--- src/rtl/cart_pkg.sv ---
// Shared encodings for the cartridge mapper: image sizes, bank-switch schemes,
// hotspot addresses and SuperChip RAM windows.
package cart_pkg;

    localparam logic [1:0] SZ_2K  = 2'd0;
    localparam logic [1:0] SZ_4K  = 2'd1;
    localparam logic [1:0] SZ_8K  = 2'd2;
    localparam logic [1:0] SZ_16K = 2'd3;

    localparam logic [13:0] LIM_2K = 14'h0800;
    localparam logic [13:0] LIM_4K = 14'h1000;
    localparam logic [13:0] LIM_8K = 14'h2000;

    typedef enum logic [2:0] {
        SCH_2K,
        SCH_4K,
        SCH_F8,
        SCH_F6,
        SCH_E0
    } scheme_e;

    localparam logic [12:0] HS_F8_0  = 13'h1FF8;
    localparam logic [12:0] HS_F6_0  = 13'h1FF6;
    localparam logic [12:0] HS_E0_S0 = 13'h1FE0;

    localparam logic [12:0] SC_WR_BASE = 13'h1000;
    localparam logic [12:0] SC_RD_BASE = 13'h1080;

    localparam logic [2:0][2:0] E0_SLICE_INIT = {3'd2, 3'd1, 3'd0};

    function automatic scheme_e scheme_of(input logic [1:0] size, input logic e0_sel);
        scheme_e sch;
        case (size)
            SZ_2K:   sch = SCH_2K;
            SZ_4K:   sch = SCH_4K;
            SZ_8K:   sch = e0_sel ? SCH_E0 : SCH_F8;
            default: sch = SCH_F6;
        endcase
        return sch;
    endfunction

endpackage

--- src/rtl/cart_size_tracker.sv ---
// Follows the highest ROM address written by the loader and classifies the
// image size; a write to address 0 marks the start of a fresh image.
module cart_size_tracker
    import cart_pkg::*;
#(
    parameter int ROM_AW = 14
) (
    input  logic              clk_i,
    input  logic              rst_ni,
    input  logic              ld_wr_i,
    input  logic [ROM_AW-1:0] ld_addr_i,
    output logic [1:0]        size_o
);

    logic [ROM_AW-1:0] max_addr_q, max_addr_d;
    logic [1:0]        size_q, size_d;

    always_comb begin
        max_addr_d = max_addr_q;
        if (ld_wr_i) begin
            if (ld_addr_i == '0) begin
                max_addr_d = '0;
            end else if (ld_addr_i > max_addr_q) begin
                max_addr_d = ld_addr_i;
            end
        end

        if (max_addr_q < ROM_AW'(LIM_2K)) begin
            size_d = SZ_2K;
        end else if (max_addr_q < ROM_AW'(LIM_4K)) begin
            size_d = SZ_4K;
        end else if (max_addr_q < ROM_AW'(LIM_8K)) begin
            size_d = SZ_8K;
        end else begin
            size_d = SZ_16K;
        end
    end

    always_ff @(posedge clk_i or negedge rst_ni) begin
        if (!rst_ni) begin
            max_addr_q <= '0;
            size_q     <= SZ_2K;
        end else begin
            max_addr_q <= max_addr_d;
            size_q     <= size_d;
        end
    end

    assign size_o = size_q;

endmodule

--- src/rtl/cart_mapper.sv ---
// Bank-switch mapper: decodes 2K/4K/F8/F6/E0 hotspots from the CPU bus,
// drives the ROM physical address and the SuperChip cart RAM selects.
module cart_mapper
    import cart_pkg::*;
#(
    parameter int ROM_AW        = 14,
    parameter int SC_DEPTH_LOG2 = 7
) (
    input  logic                     clk_i,
    input  logic                     rst_ni,
    input  logic [12:0]              cpu_addr_i,
    input  logic                     cpu_rnw_i,
    input  logic                     bus_strobe_i,
    input  logic                     ld_active_i,
    input  logic                     ld_wr_i,
    input  logic [ROM_AW-1:0]        ld_addr_i,
    input  logic                     e0_sel_i,
    input  logic                     sc_en_i,
    output logic [ROM_AW-1:0]        rom_addr_o,
    output logic                     cart_ram_cs_o,
    output logic                     cart_ram_we_o,
    output logic [SC_DEPTH_LOG2-1:0] cart_ram_addr_o,
    output logic [1:0]               size_o,
    output logic [1:0]               bank_o
);

    logic [1:0]      size;
    scheme_e         scheme;
    logic            ld_active_q;
    logic [1:0]      bank_q, bank_d;
    logic [2:0][2:0] slices_q, slices_d;
    logic [2:0]      e0_bank;
    logic [12:0]     f6_off;
    logic            hs_en, load_done, sc_active, wr_win, rd_win;

    cart_size_tracker #(.ROM_AW(ROM_AW)) u_size_tracker (
        .clk_i     (clk_i),
        .rst_ni    (rst_ni),
        .ld_wr_i   (ld_wr_i),
        .ld_addr_i (ld_addr_i),
        .size_o    (size)
    );

    assign size_o    = size;
    assign scheme    = scheme_of(size, e0_sel_i);
    assign hs_en     = bus_strobe_i & cpu_addr_i[12] & ~ld_active_i;
    assign load_done = ld_active_q & ~ld_active_i;
    assign f6_off    = cpu_addr_i - HS_F6_0;

    // Bank state survives scheme changes; only end-of-load or reset re-initialises it.
    always_comb begin
        bank_d   = bank_q;
        slices_d = slices_q;
        if (load_done) begin
            case (scheme)
                SCH_F8:  bank_d = 2'd1;
                SCH_F6:  bank_d = 2'd3;
                SCH_E0:  slices_d = E0_SLICE_INIT;
                default: ;
            endcase
        end else if (hs_en) begin
            case (scheme)
                SCH_F8: begin
                    if (cpu_addr_i[12:1] == HS_F8_0[12:1]) bank_d = {1'b0, cpu_addr_i[0]};
                end
                SCH_F6: begin
                    if (f6_off < 13'd4) bank_d = f6_off[1:0];
                end
                SCH_E0: begin
                    if (cpu_addr_i[12:5] == HS_E0_S0[12:5]) begin
                        case (cpu_addr_i[4:3])
                            2'b00:   slices_d[0] = cpu_addr_i[2:0];
                            2'b01:   slices_d[1] = cpu_addr_i[2:0];
                            2'b10:   slices_d[2] = cpu_addr_i[2:0];
                            default: ;
                        endcase
                    end
                end
                default: ;
            endcase
        end
    end

    always_ff @(posedge clk_i or negedge rst_ni) begin
        if (!rst_ni) begin
            ld_active_q <= 1'b0;
            bank_q      <= 2'd0;
            slices_q    <= E0_SLICE_INIT;
        end else begin
            ld_active_q <= ld_active_i;
            bank_q      <= bank_d;
            slices_q    <= slices_d;
        end
    end

    always_comb begin
        case (cpu_addr_i[11:10])
            2'd0:    e0_bank = slices_q[0];
            2'd1:    e0_bank = slices_q[1];
            2'd2:    e0_bank = slices_q[2];
            default: e0_bank = 3'd7;
        endcase

        rom_addr_o = '0;
        bank_o     = 2'd0;
        case (scheme)
            SCH_2K: rom_addr_o = ROM_AW'({3'b000, cpu_addr_i[10:0]});
            SCH_4K: rom_addr_o = ROM_AW'({2'b00, cpu_addr_i[11:0]});
            SCH_F8: begin
                rom_addr_o = ROM_AW'({1'b0, bank_q[0], cpu_addr_i[11:0]});
                bank_o     = {1'b0, bank_q[0]};
            end
            SCH_F6: begin
                rom_addr_o = ROM_AW'({bank_q, cpu_addr_i[11:0]});
                bank_o     = bank_q;
            end
            SCH_E0:  rom_addr_o = ROM_AW'({1'b0, e0_bank, cpu_addr_i[9:0]});
            default: ;
        endcase
    end

    assign sc_active       = sc_en_i & ((scheme == SCH_F8) | (scheme == SCH_F6));
    assign wr_win          = (cpu_addr_i[12:7] == SC_WR_BASE[12:7]);
    assign rd_win          = (cpu_addr_i[12:7] == SC_RD_BASE[12:7]);
    assign cart_ram_we_o   = sc_active & wr_win & bus_strobe_i & ~cpu_rnw_i;
    assign cart_ram_cs_o   = sc_active & rd_win;
    assign cart_ram_addr_o = cpu_addr_i[SC_DEPTH_LOG2-1:0];

endmodule

--- config.mk ---
export PLATFORM = ihp-sg13g2
export DESIGN_NAME = cart_mapper
export DESIGN_NICKNAME = d
export VERILOG_FILES = /design/src/rtl/cart_pkg.sv /design/src/rtl/cart_size_tracker.sv /design/src/rtl/cart_mapper.sv
export SDC_FILE = /design/constraint.sdc
export NUM_CORES = 1
export LEC_CHECK = 0
export ABC_CLOCK_PERIOD_IN_PS = 2000
export BUFFER_PORTS_ARGS = -buffer_cell sg13g2_buf_4
export CAP_MARGIN = 20
export CORE_UTILIZATION = 30
export CTS_CLUSTER_DIAMETER = 50
export DETAILED_ROUTE_END_ITERATION = 10
export MAX_ROUTING_LAYER = Metal4
export PLACE_DENSITY = 0.59
export SETUP_SLACK_MARGIN = 0.05
export SLEW_MARGIN = 30
export SYNTH_ARGS = -nofsm -noshare
export SYNTH_HDL_FRONTEND = slang
export SYNTH_SLANG_ARGS = --single-unit
--- constraint.sdc ---
create_clock -name clk_i -period 2 [get_ports clk_i]
set_input_delay 0.5 -clock clk_i [delete_from_list [all_inputs] [get_ports clk_i]]
set_output_delay 0.5 -clock clk_i [all_outputs]
set_load 0.02 [all_outputs]
==> qor.yml, run 1 <==
synth_top_area_cell: "dfrbpq_1"
hold_viol_final: 0
drive_gt1_share_pct: 31.7
cts_resized: 0
r2r-end: "u_size_tracker.max_addr_q[6]"
critPathMaxStageDelay_ns: 0.20
grt_pass1_vias: 1682
cp_cell_sequence: "buf_4, nor4_1, nand4_1, nor4_1, buf_4"
crit_path_start: "cpu_addr_i[10]"
path_buf_inv: 2
end_kind: "output pin"
reg2regPathDepth: 8
cts.sinks: 28
htreeDepth: 2
n_antenna_cell: 0
outcome: "finished clean"
via_per_inst: 6.11
worst_pin_slew_ns: 0.318
ioPinCount: 62
min-delay-path-class: "reg2reg"
yosysSeqAreaShare_pct: 41.6
overflow: 0
synth_nets: 245
cts_hold_buf: 0
dieHeight_um: 140
wire_per_inst_um: 25.0
chipWidth_um: 140
slew_headroom_pct: 87.3
rows: 27
clock_path_buffers: 2
place.gp.congestion: 0.625
synthFlopType: "dfrbpq_1"
ys_warn_count: 1
cts_buffers: 5
cellPowerDensity_nw_per_um2: 542
port_buffers: 61
period_share_pct: 88.6
finClkSkew_ns: 0.00262
ys_top_cells_by_count: "28 x dfrbpq_1, 23 x inv_1, 18 x buf_1, 16 x o21ai_1, 14 x mux2_2"
critPathLaunchType: "primary input"
pwr-share-comb_pct: 34.8
dieArea_um2: 19600
nNetsFinal: 299
setup_tns_ns: 0
synth.ff_latch_count: 28
p_seq_share_pct: 56.4
rsz0062_at_grt: "no"
endpoint: "cart_ram_we_o"
num_vias: 1601
clock_latency_ns: 0.19
cts_setup_buffers: 0
grt_max_degree: 9
crit_family: "simple AND/OR/NAND/NOR gates"
route.detailed.drc: 0
yosysMostFrequentCell: "dfrbpq_1"
cts_tree: "built"
drv_slew: 0
clk_root_buffer_cell: "buf_4"
ys_top_cells_by_area: "dfrbpq_1 42%, mux2_2 8.5%, mux2_1 6.1%"
dpl.hpwl_um: 5570
cp.depth: 5
gr-usage-all-layers_pct: 6.52
start_util_pct: 31.0
ir_worst_vdd_uv: 4730
synthDistinctLibCells: 28
path_clk_slew_ns: 0.05
pwr-share-clk_pct: 8.8
slowest_stage: "nand4_1"
grt_first_pass_wirelength_um: 10500
critPathMaxFanout: 8
setup_viol: 0
antenna_found_initial: 0
dp_cells: 257
internal_power_mw: 1.68
synth_area_per_cell_um2: 15.7
drt-total-wl_um: 6550
drv_fanout: 0
synth_top_area_share_pct: 41.6
first_pass_iters: 4
critPathArrivalTime_ns: 1.27
netlist_instances: 210
core_area_um2: 10600
area_delta_synth_final_pct: 26.0
ant_nets: 0
switchingPower_mw: 0.568
num_tap_cells: 0
p_leak_nw: 432
synth_area_um2: 3300
stdcell_count: 262
regToRegStartpoint: "u_size_tracker.max_addr_q[12]"
fin_crit_ns: 1.77
sw_frac_of_total_pct: 25.2
required_ns: 1.50
drt_iter0_markers: 98
worstSetupPathType: "in2out"
fmax_mhz: 565
regToRegSetupSlack_ns: 0.48
cap_violations: 0
-- power by group through the flow --
stage / registers, mW / clock network, mW / logic (mW)
3_3_place_gp: 1.28 / 0 / 0.782
5_1_grt: 1.30 / 0.222 / 0.854
6_report: 1.27 / 0.199 / 0.782
2_1_floorplan: 1.24 / 0 / 0.556
3_5_place_dp: 1.28 / 0 / 0.783
4_1_cts: 1.27 / 0.207 / 0.786
-- sequential cells by signal, indices dropped and copies added, names as in the netlist --
name and count:
bank_q 2, ld_active_q 1, slices_q 9, u_size_tracker.max_addr_q 14, u_size_tracker.size_o 2
-- layout make-up --
cell class              count  area, µm²
repair buffers             66        938
fillers                   669       6480
flip-flops and latches     28       1370
multi-input cells         140       1650
clock buffers               5       72.6
inverters                  23        125
-- worst min path at each step --
stage           startpoint     endpoint  slack, ns  cells past startpoint
6_report       slices_q[3]  slices_q[3]       0.29                      2
5_1_grt        slices_q[3]  slices_q[3]       0.31                      2
4_1_cts        slices_q[3]  slices_q[3]       0.29                      2
3_5_place_dp   slices_q[3]  slices_q[3]       0.28                      2
3_3_place_gp   slices_q[3]  slices_q[3]       0.28                      2
2_1_floorplan  slices_q[3]  slices_q[3]       0.26                      2
-- cell families (layout without fill, tap and decap cells) --
family / count (synthesis) / count (layout) / share of synthesized area, %
buf+inv: 42 / 94 / 8.47
mux: 25 / 25 / 14.5
xor+xnor: 10 / 10 / 4.40
simple gates: 70 / 70 / 20.5
flops: 28 / 28 / 41.6
compound gates: 35 / 35 / 10.6
-- per-stage QoR --
stage	utilization, %	instance area (µm²)	total power [mW]	worst slack [ns]	hold WS [ns]
3_5_place_dp	38.4	4080	2.06	0.153	0.280
4_1_cts	39.1	4150	2.27	0.232	0.293
6_report	39.1	4150	2.25	0.229	0.290
3_3_place_gp	38.4	4080	2.06	0.183	0.280
2_1_floorplan	-	3300	1.80	0.368	0.263
5_1_grt	39.1	4150	2.38	0.140	0.307
-- metal layers --
metal	global-route usage, %	routed length [µm]
Metal5	-	0
Metal4	0	77
Metal3	8.42	3420
Metal2	10.5	3040
-- worst reg2reg max path: stages (launching register included) --
cell,delay [ns]
dfrbpq_1,0.23
xor2_1,0.13
nor4_2,0.17
nand4_1,0.16
a221oi_1,0.13
nor4_1,0.08
nor2_2,0.19
buf_8,0.15
mux2_2,0.18
-- cells in the final DEF (no fill, tap or decap), types with 8 or more instances in the layout --
master    count
dfrbpq_1     28
mux2_2       14
o21ai_1      16
nor4_1       11
and2_1        9
nand2b_1      8
nor2b_1       8
buf_4        66
a21oi_1       9
mux2_1       11
inv_1        23
(Power assumes the default switching activity.)
==> run 2, diff against run 1 <==
--- a/config.mk
+++ b/config.mk
@@ -13,6 +13,7 @@
 export DETAILED_ROUTE_END_ITERATION = 10
 export MAX_ROUTING_LAYER = Metal4
 export PLACE_DENSITY = 0.59
+export REMOVE_ABC_BUFFERS = 1
 export SETUP_SLACK_MARGIN = 0.05
 export SLEW_MARGIN = 30
 export SYNTH_ARGS = -nofsm -noshare
==> constraint.sdc (replaced) <==
create_clock -name clk_i -period 2 [get_ports clk_i]
set_input_delay 0.2 -clock clk_i [delete_from_list [all_inputs] [get_ports clk_i]]
set_output_delay 0.2 -clock clk_i [all_outputs]
set_load 0.02 [all_outputs]
==> qor.yml, run 2 (synthesized netlist as in run 1, its figures left out) <==
slew_headroom_pct: 89.8
final_cell_mix: "66 x buf_4, 28 x dfrbpq_1, 23 x inv_1, 16 x o21ai_1, 14 x mux2_2"
finClkSkew_ns: 0.00815
num_vias: 1566
cts_hold_buf: 0
critPathMaxFanout: 8
drt-total-wl_um: 6830
critPathLaunchType: "register"
route.detailed.drc: 0
fmax_mhz: 615
setup_tns_ns: 0
num_tap_cells: 0
drv_slew: 0
critPathArrivalTime_ns: 1.70
n_antenna_cell: 0
antenna_found_initial: 0
cts.sinks: 28
clk_root_buffer_cell: "buf_4"
period_share_pct: 81.3
cts_resized: 0
hold_viol_final: 0
cts_buffers: 5
drt_iter0_markers: 47
fin_crit_ns: 1.63
chipWidth_um: 140
area_delta_synth_final_pct: 25.3
htreeDepth: 2
overflow: 0
grt_pass1_vias: 1688
dr_wl_metal4_um: 94
regToRegSetupSlack_ns: 0.37
clock_path_buffers: 2
dieArea_um2: 19600
min-delay-path-class: "in2reg"
path_clk_slew_ns: 0.05
layout_commonest_cell: "buf_4"
regMostFlops: "u_size_tracker.max_addr_q"
cts_setup_buffers: 0
n_fill_cell: 670
nNetsFinal: 298
largest_register_ffs: 14
first_pass_iters: 4
p_leak_nw: 434
critPathMaxStageDelay_ns: 0.24
core_area_um2: 10600
clock_latency_ns: 0.20
cp_cell_sequence: "xor2_1, nor4_2, nand4_1, a221oi_1, nor4_1, nor2_2, buf_2, mux2_2"
drive_gt1_share_pct: 31.8
gr-usage-all-layers_pct: 6.70
ir_worst_vdd_uv: 7240
ioPinCount: 62
via_per_inst: 6.00
start_util_pct: 31.0
cap_violations: 0
wire_per_inst_um: 26.2
rsz0062_at_grt: "no"
end_kind: "register"
rows: 27
cts_tree: "built"
required_ns: 2.07
slowest_stage: "dfrbpq_1"
cellPowerDensity_nw_per_um2: 544
dieHeight_um: 140
drv_fanout: 0
grt_first_pass_wirelength_um: 10500
dpl.hpwl_um: 5750
port_buffers: 61
grt_max_degree: 9
place.gp.congestion: 0.611
metal2_length_um: 2980
worst_pin_slew_ns: 0.255
wl_metal3_um: 3750
worstSetupPathType: "reg2reg"
setup_viol: 0
final_util_pct: 38.9
ant_nets: 0
outcome: "finished clean"
top_regs: "u_size_tracker.max_addr_q: 14 flops, slices_q: 9 flops"
-- run 2: cell count changes in the layout (fill, tap and decap cells not counted), sizes merged --
cell | previous run | this run
buf | 71 | 70
-- run 2: power by group --
part           total [mW]  internal [mW]  switching [mW]
registers            1.26           1.12           0.142
logic               0.781          0.457           0.324
clock network       0.203         0.0925           0.110
-- run 2: final timing paths --
check	depth (start not counted)	from	endpoint
min in group asynchronous	1	rst_ni	u_size_tracker.max_addr_q[4]
min reg2reg	2	slices_q[3]	slices_q[3]
max in group asynchronous	2	rst_ni	ld_active_q
min	1	ld_active_i	ld_active_q
max	8	u_size_tracker.max_addr_q[12]	u_size_tracker.max_addr_q[10]
max reg2reg	8	u_size_tracker.max_addr_q[12]	u_size_tracker.max_addr_q[10]
-- run 2: area by class of cell --
| class | instances | area, µm² | share of cell area (%) |
|---|---|---|---|
| Multi-Input combinational cell | 140 | 1650 | 39.9 |
| Sequential cell | 28 | 1370 | 33.2 |
| Timing Repair Buffer | 65 | 916 | 22.2 |
| Inverter | 23 | 125 | 3.03 |
| Clock buffer | 5 | 72.6 | 1.76 |
-- run 2: metrics by stage --
stage / area, µm² / instances / worst slack [ns] / power (mW) / hold WS (ns)
after CTS: 4130 / 261 / 0.374 / 2.27 / 0.0920
after global placement: 4060 / 256 / 0.397 / 2.06 / 0.296
after global routing: 4130 / 261 / 0.240 / 2.38 / 0.0806
final: 4130 / 261 / 0.375 / 2.25 / 0.101
after floorplan: 3140 / 191 / 0.605 / 1.76 / 0.232
after detailed placement: 4060 / 256 / 0.365 / 2.06 / 0.292
-- run 2: layer usage --
| metal | part of all wire [%] | GRT usage (%) | vias up |
|---|---|---|---|
| Metal1 | - | - | 850 |
| Metal2 | 44 | 9.92 | 695 |
| Metal3 | 55 | 9.35 | 21 |
| Metal4 | 1.4 | 0 | 0 |
| Metal5 | 0 | - | - |
-- run 2: worst max-delay path, delay by kind of cell, from the launching register on --
| family | cells | cell delay (ns) |
|---|---|---|
| buffers and inverters | 1 | 0.20 |
| XOR/XNOR | 1 | 0.13 |
| flip-flops | 1 | 0.24 |
| AND/OR/NAND/NOR | 4 | 0.62 |
| AO/OA/AOI/OAI | 1 | 0.13 |
| multiplexers | 1 | 0.20 |
==> run 3, diff against run 2 <==
--- a/config.mk
+++ b/config.mk
@@ -5,14 +5,14 @@
 export SDC_FILE = /design/constraint.sdc
 export NUM_CORES = 1
 export LEC_CHECK = 0
-export ABC_CLOCK_PERIOD_IN_PS = 2000
+export ABC_CLOCK_PERIOD_IN_PS = 1370
 export BUFFER_PORTS_ARGS = -buffer_cell sg13g2_buf_4
 export CAP_MARGIN = 20
 export CORE_UTILIZATION = 30
 export CTS_CLUSTER_DIAMETER = 50
 export DETAILED_ROUTE_END_ITERATION = 10
 export MAX_ROUTING_LAYER = Metal4
-export PLACE_DENSITY = 0.59
+export PLACE_DENSITY = 0.61
 export REMOVE_ABC_BUFFERS = 1
 export SETUP_SLACK_MARGIN = 0.05
 export SLEW_MARGIN = 30
==> constraint.sdc (replaced) <==
create_clock -name clk_i -period 1.37 [get_ports clk_i]
set_input_delay 0.137 -clock clk_i [delete_from_list [all_inputs] [get_ports clk_i]]
set_output_delay 0.137 -clock clk_i [all_outputs]
set_load 0.02 [all_outputs]
==> qor.yml, run 3 (synthesized netlist as in run 1, its figures left out) <==
cp.depth: 8
largest_register_ffs: 14
internal_power_mw: 2.51
rsz0062_at_grt: "yes"
p_seq_share_pct: 52.8
nNetsFinal: 314
start_util_pct: 31.0
period_share_pct: 103
via_per_inst: 5.98
slowest_stage: "dfrbpq_2"
port_buffers: 61
slew_headroom_pct: 89.4
violations: "negative setup slack"
gr-usage-all-layers_pct: 7.09
fin_crit_ns: 1.42
layout_commonest_cell: "buf_4"
worstSetupPathType: "reg2reg"
drive_gt1_share_pct: 33.9
sw_frac_of_total_pct: 26.5
drv_slew: 0
required_ns: 1.45
path_buf_inv: 1
fmax_mhz: 706
cellPowerDensity_nw_per_um2: 789
drt_iter0_markers: 101
regMostFlops: "u_size_tracker.max_addr_q"
regToRegSetupSlack_ns: -0.05
place.gp.congestion: 0.641
multiInputGateArea_um2: 1710
dp_cells: 268
area_delta_synth_final_pct: 31.4
rows: 27
ioPinCount: 62
path_clk_slew_ns: 0.05
chipWidth_um: 140
pwr-share-clk_pct: 9.0
r2r-end: "u_size_tracker.max_addr_q[2]"
first_pass_iters: 4
critPathMaxStageDelay_ns: 0.20
n_antenna_cell: 0
cap_violations: 0
n_fill_cell: 663
antenna_found_initial: 0
final_util_pct: 40.8
seqCellArea_um2: 1370
stdcell_count: 277
route.detailed.drc: 0
cts_tree: "built"
num_vias: 1657
clock_path_buffers: 2
reg2regPathDepth: 8
holdWs_ns: 0.0400
final_cell_mix: "66 x buf_4, 27 x dfrbpq_1, 23 x inv_1, 17 x buf_1, 16 x o21ai_1"
regToRegStartpoint: "u_size_tracker.max_addr_q[10]"
grt_pass1_vias: 1732
dieHeight_um: 140
hold_viol_final: 0
drv_fanout: 0
endpoint: "u_size_tracker.max_addr_q[2]"
setup_viol: 14
top_regs: "u_size_tracker.max_addr_q: 14 flops, slices_q: 9 flops"
clock_latency_ns: 0.19
design_area_um2: 4330
timing.final.ws_setup_ns: -0.0456
place_area_um2: 4170
crit_path_start: "u_size_tracker.max_addr_q[10]"
critPathLaunchType: "register"
cp_cell_sequence: "xor2_1, nor4_2, nand4_1, a221oi_1, nor4_2, nor2_2, buf_2, mux2_2"
dieArea_um2: 19600
critPathArrivalTime_ns: 1.49
cts.sinks: 28
min-delay-path-class: "in2reg"
end_kind: "register"
outcome: "finished with violations"
cts_buffers: 5
clk_root_buffer_cell: "buf_4"
ant_nets: 0
core_area_um2: 10600
crit_family: "simple AND/OR/NAND/NOR gates"
num_tap_cells: 0
overflow: 0
grt_max_degree: 9
holdPathStages: 1
worst_path_most_repeated_cell: "nor4_2"
switchingPower_mw: 0.907
p_leak_nw: 423
cts_hold_buf: 0
grt_first_pass_wirelength_um: 11500
wire_per_inst_um: 26.0
finClkSkew_ns: 0.00522
dpl.hpwl_um: 5960
htreeDepth: 2
ir_worst_vdd_uv: 7420
critPathMaxFanout: 4
drt-total-wl_um: 7210
worst_pin_slew_ns: 0.265
pwr-share-comb_pct: 38.2
run 3: changes by cell type in the layout (fill, tap and decap cells not counted), sizes merged:
cell,delta
buf,+16
run 3: per-layer routing:
| layer | GRT usage (%) | vias to the layer above | routed length (µm) |
|---|---|---|---|
| Metal2 | 11.4 | 747 | 3330 |
| Metal3 | 9.22 | 30 | 3730 |
| Metal5 | - | - | 0 |
| Metal4 | 0 | 0 | 142 |
| Metal1 | - | 880 | - |
run 3: worst min path at each step:
stage,endpoint,from,slack [ns]
3_5_place_dp,ld_active_q,ld_active_i,0.24
2_1_floorplan,ld_active_q,ld_active_i,0.17
3_3_place_gp,ld_active_q,ld_active_i,0.24
5_1_grt,ld_active_q,ld_active_i,0.03
6_report,ld_active_q,ld_active_i,0.04
4_1_cts,ld_active_q,ld_active_i,0.04
run 3: area by class of cell:
cell class	count	share of cell area (%)
repair buffers	81	24.2
inverters	23	2.89
flip-flops and latches	28	31.7
multi-input cells	140	39.5
clock buffers	5	1.67
run 3: metrics by stage:
| step | setup slack, ns | power, mW | setup TNS [ns] |
|---|---|---|---|
| finish | -0.0456 | 3.42 | -0.466 |
| floorplan | -0.0251 | 2.57 | -0.351 |
| CTS | -0.00248 | 3.38 | -0.00437 |
| detailed placement | -0.0229 | 3.07 | -0.225 |
| global placement | 0.0124 | 3.06 | 0 |
| global route | -0.158 | 3.62 | -2.00 |
run 3: power by group through the flow:
stage                     clock, mW  sequential, mW  combinational [mW]
after global placement            0            1.82                1.24
after CTS                     0.314            1.81                1.26
after global routing          0.343            1.85                1.43
final                         0.307            1.81                1.31
after detailed placement          0            1.82                1.25
after floorplan                   0            1.81               0.760
run 3: repair_timing:
| action | 4_1_cts | 5_1_grt |
|---|---|---|
| setup buffers | 2 | 2 |
| hold endpoints to repair | 0 | 0 |
| cloned | 0 | 0 |
| pin swaps | 3 | 6 |
| endpoints found under the setup margin | 13 | 16 |
| gates resized for setup | 0 | 9 |
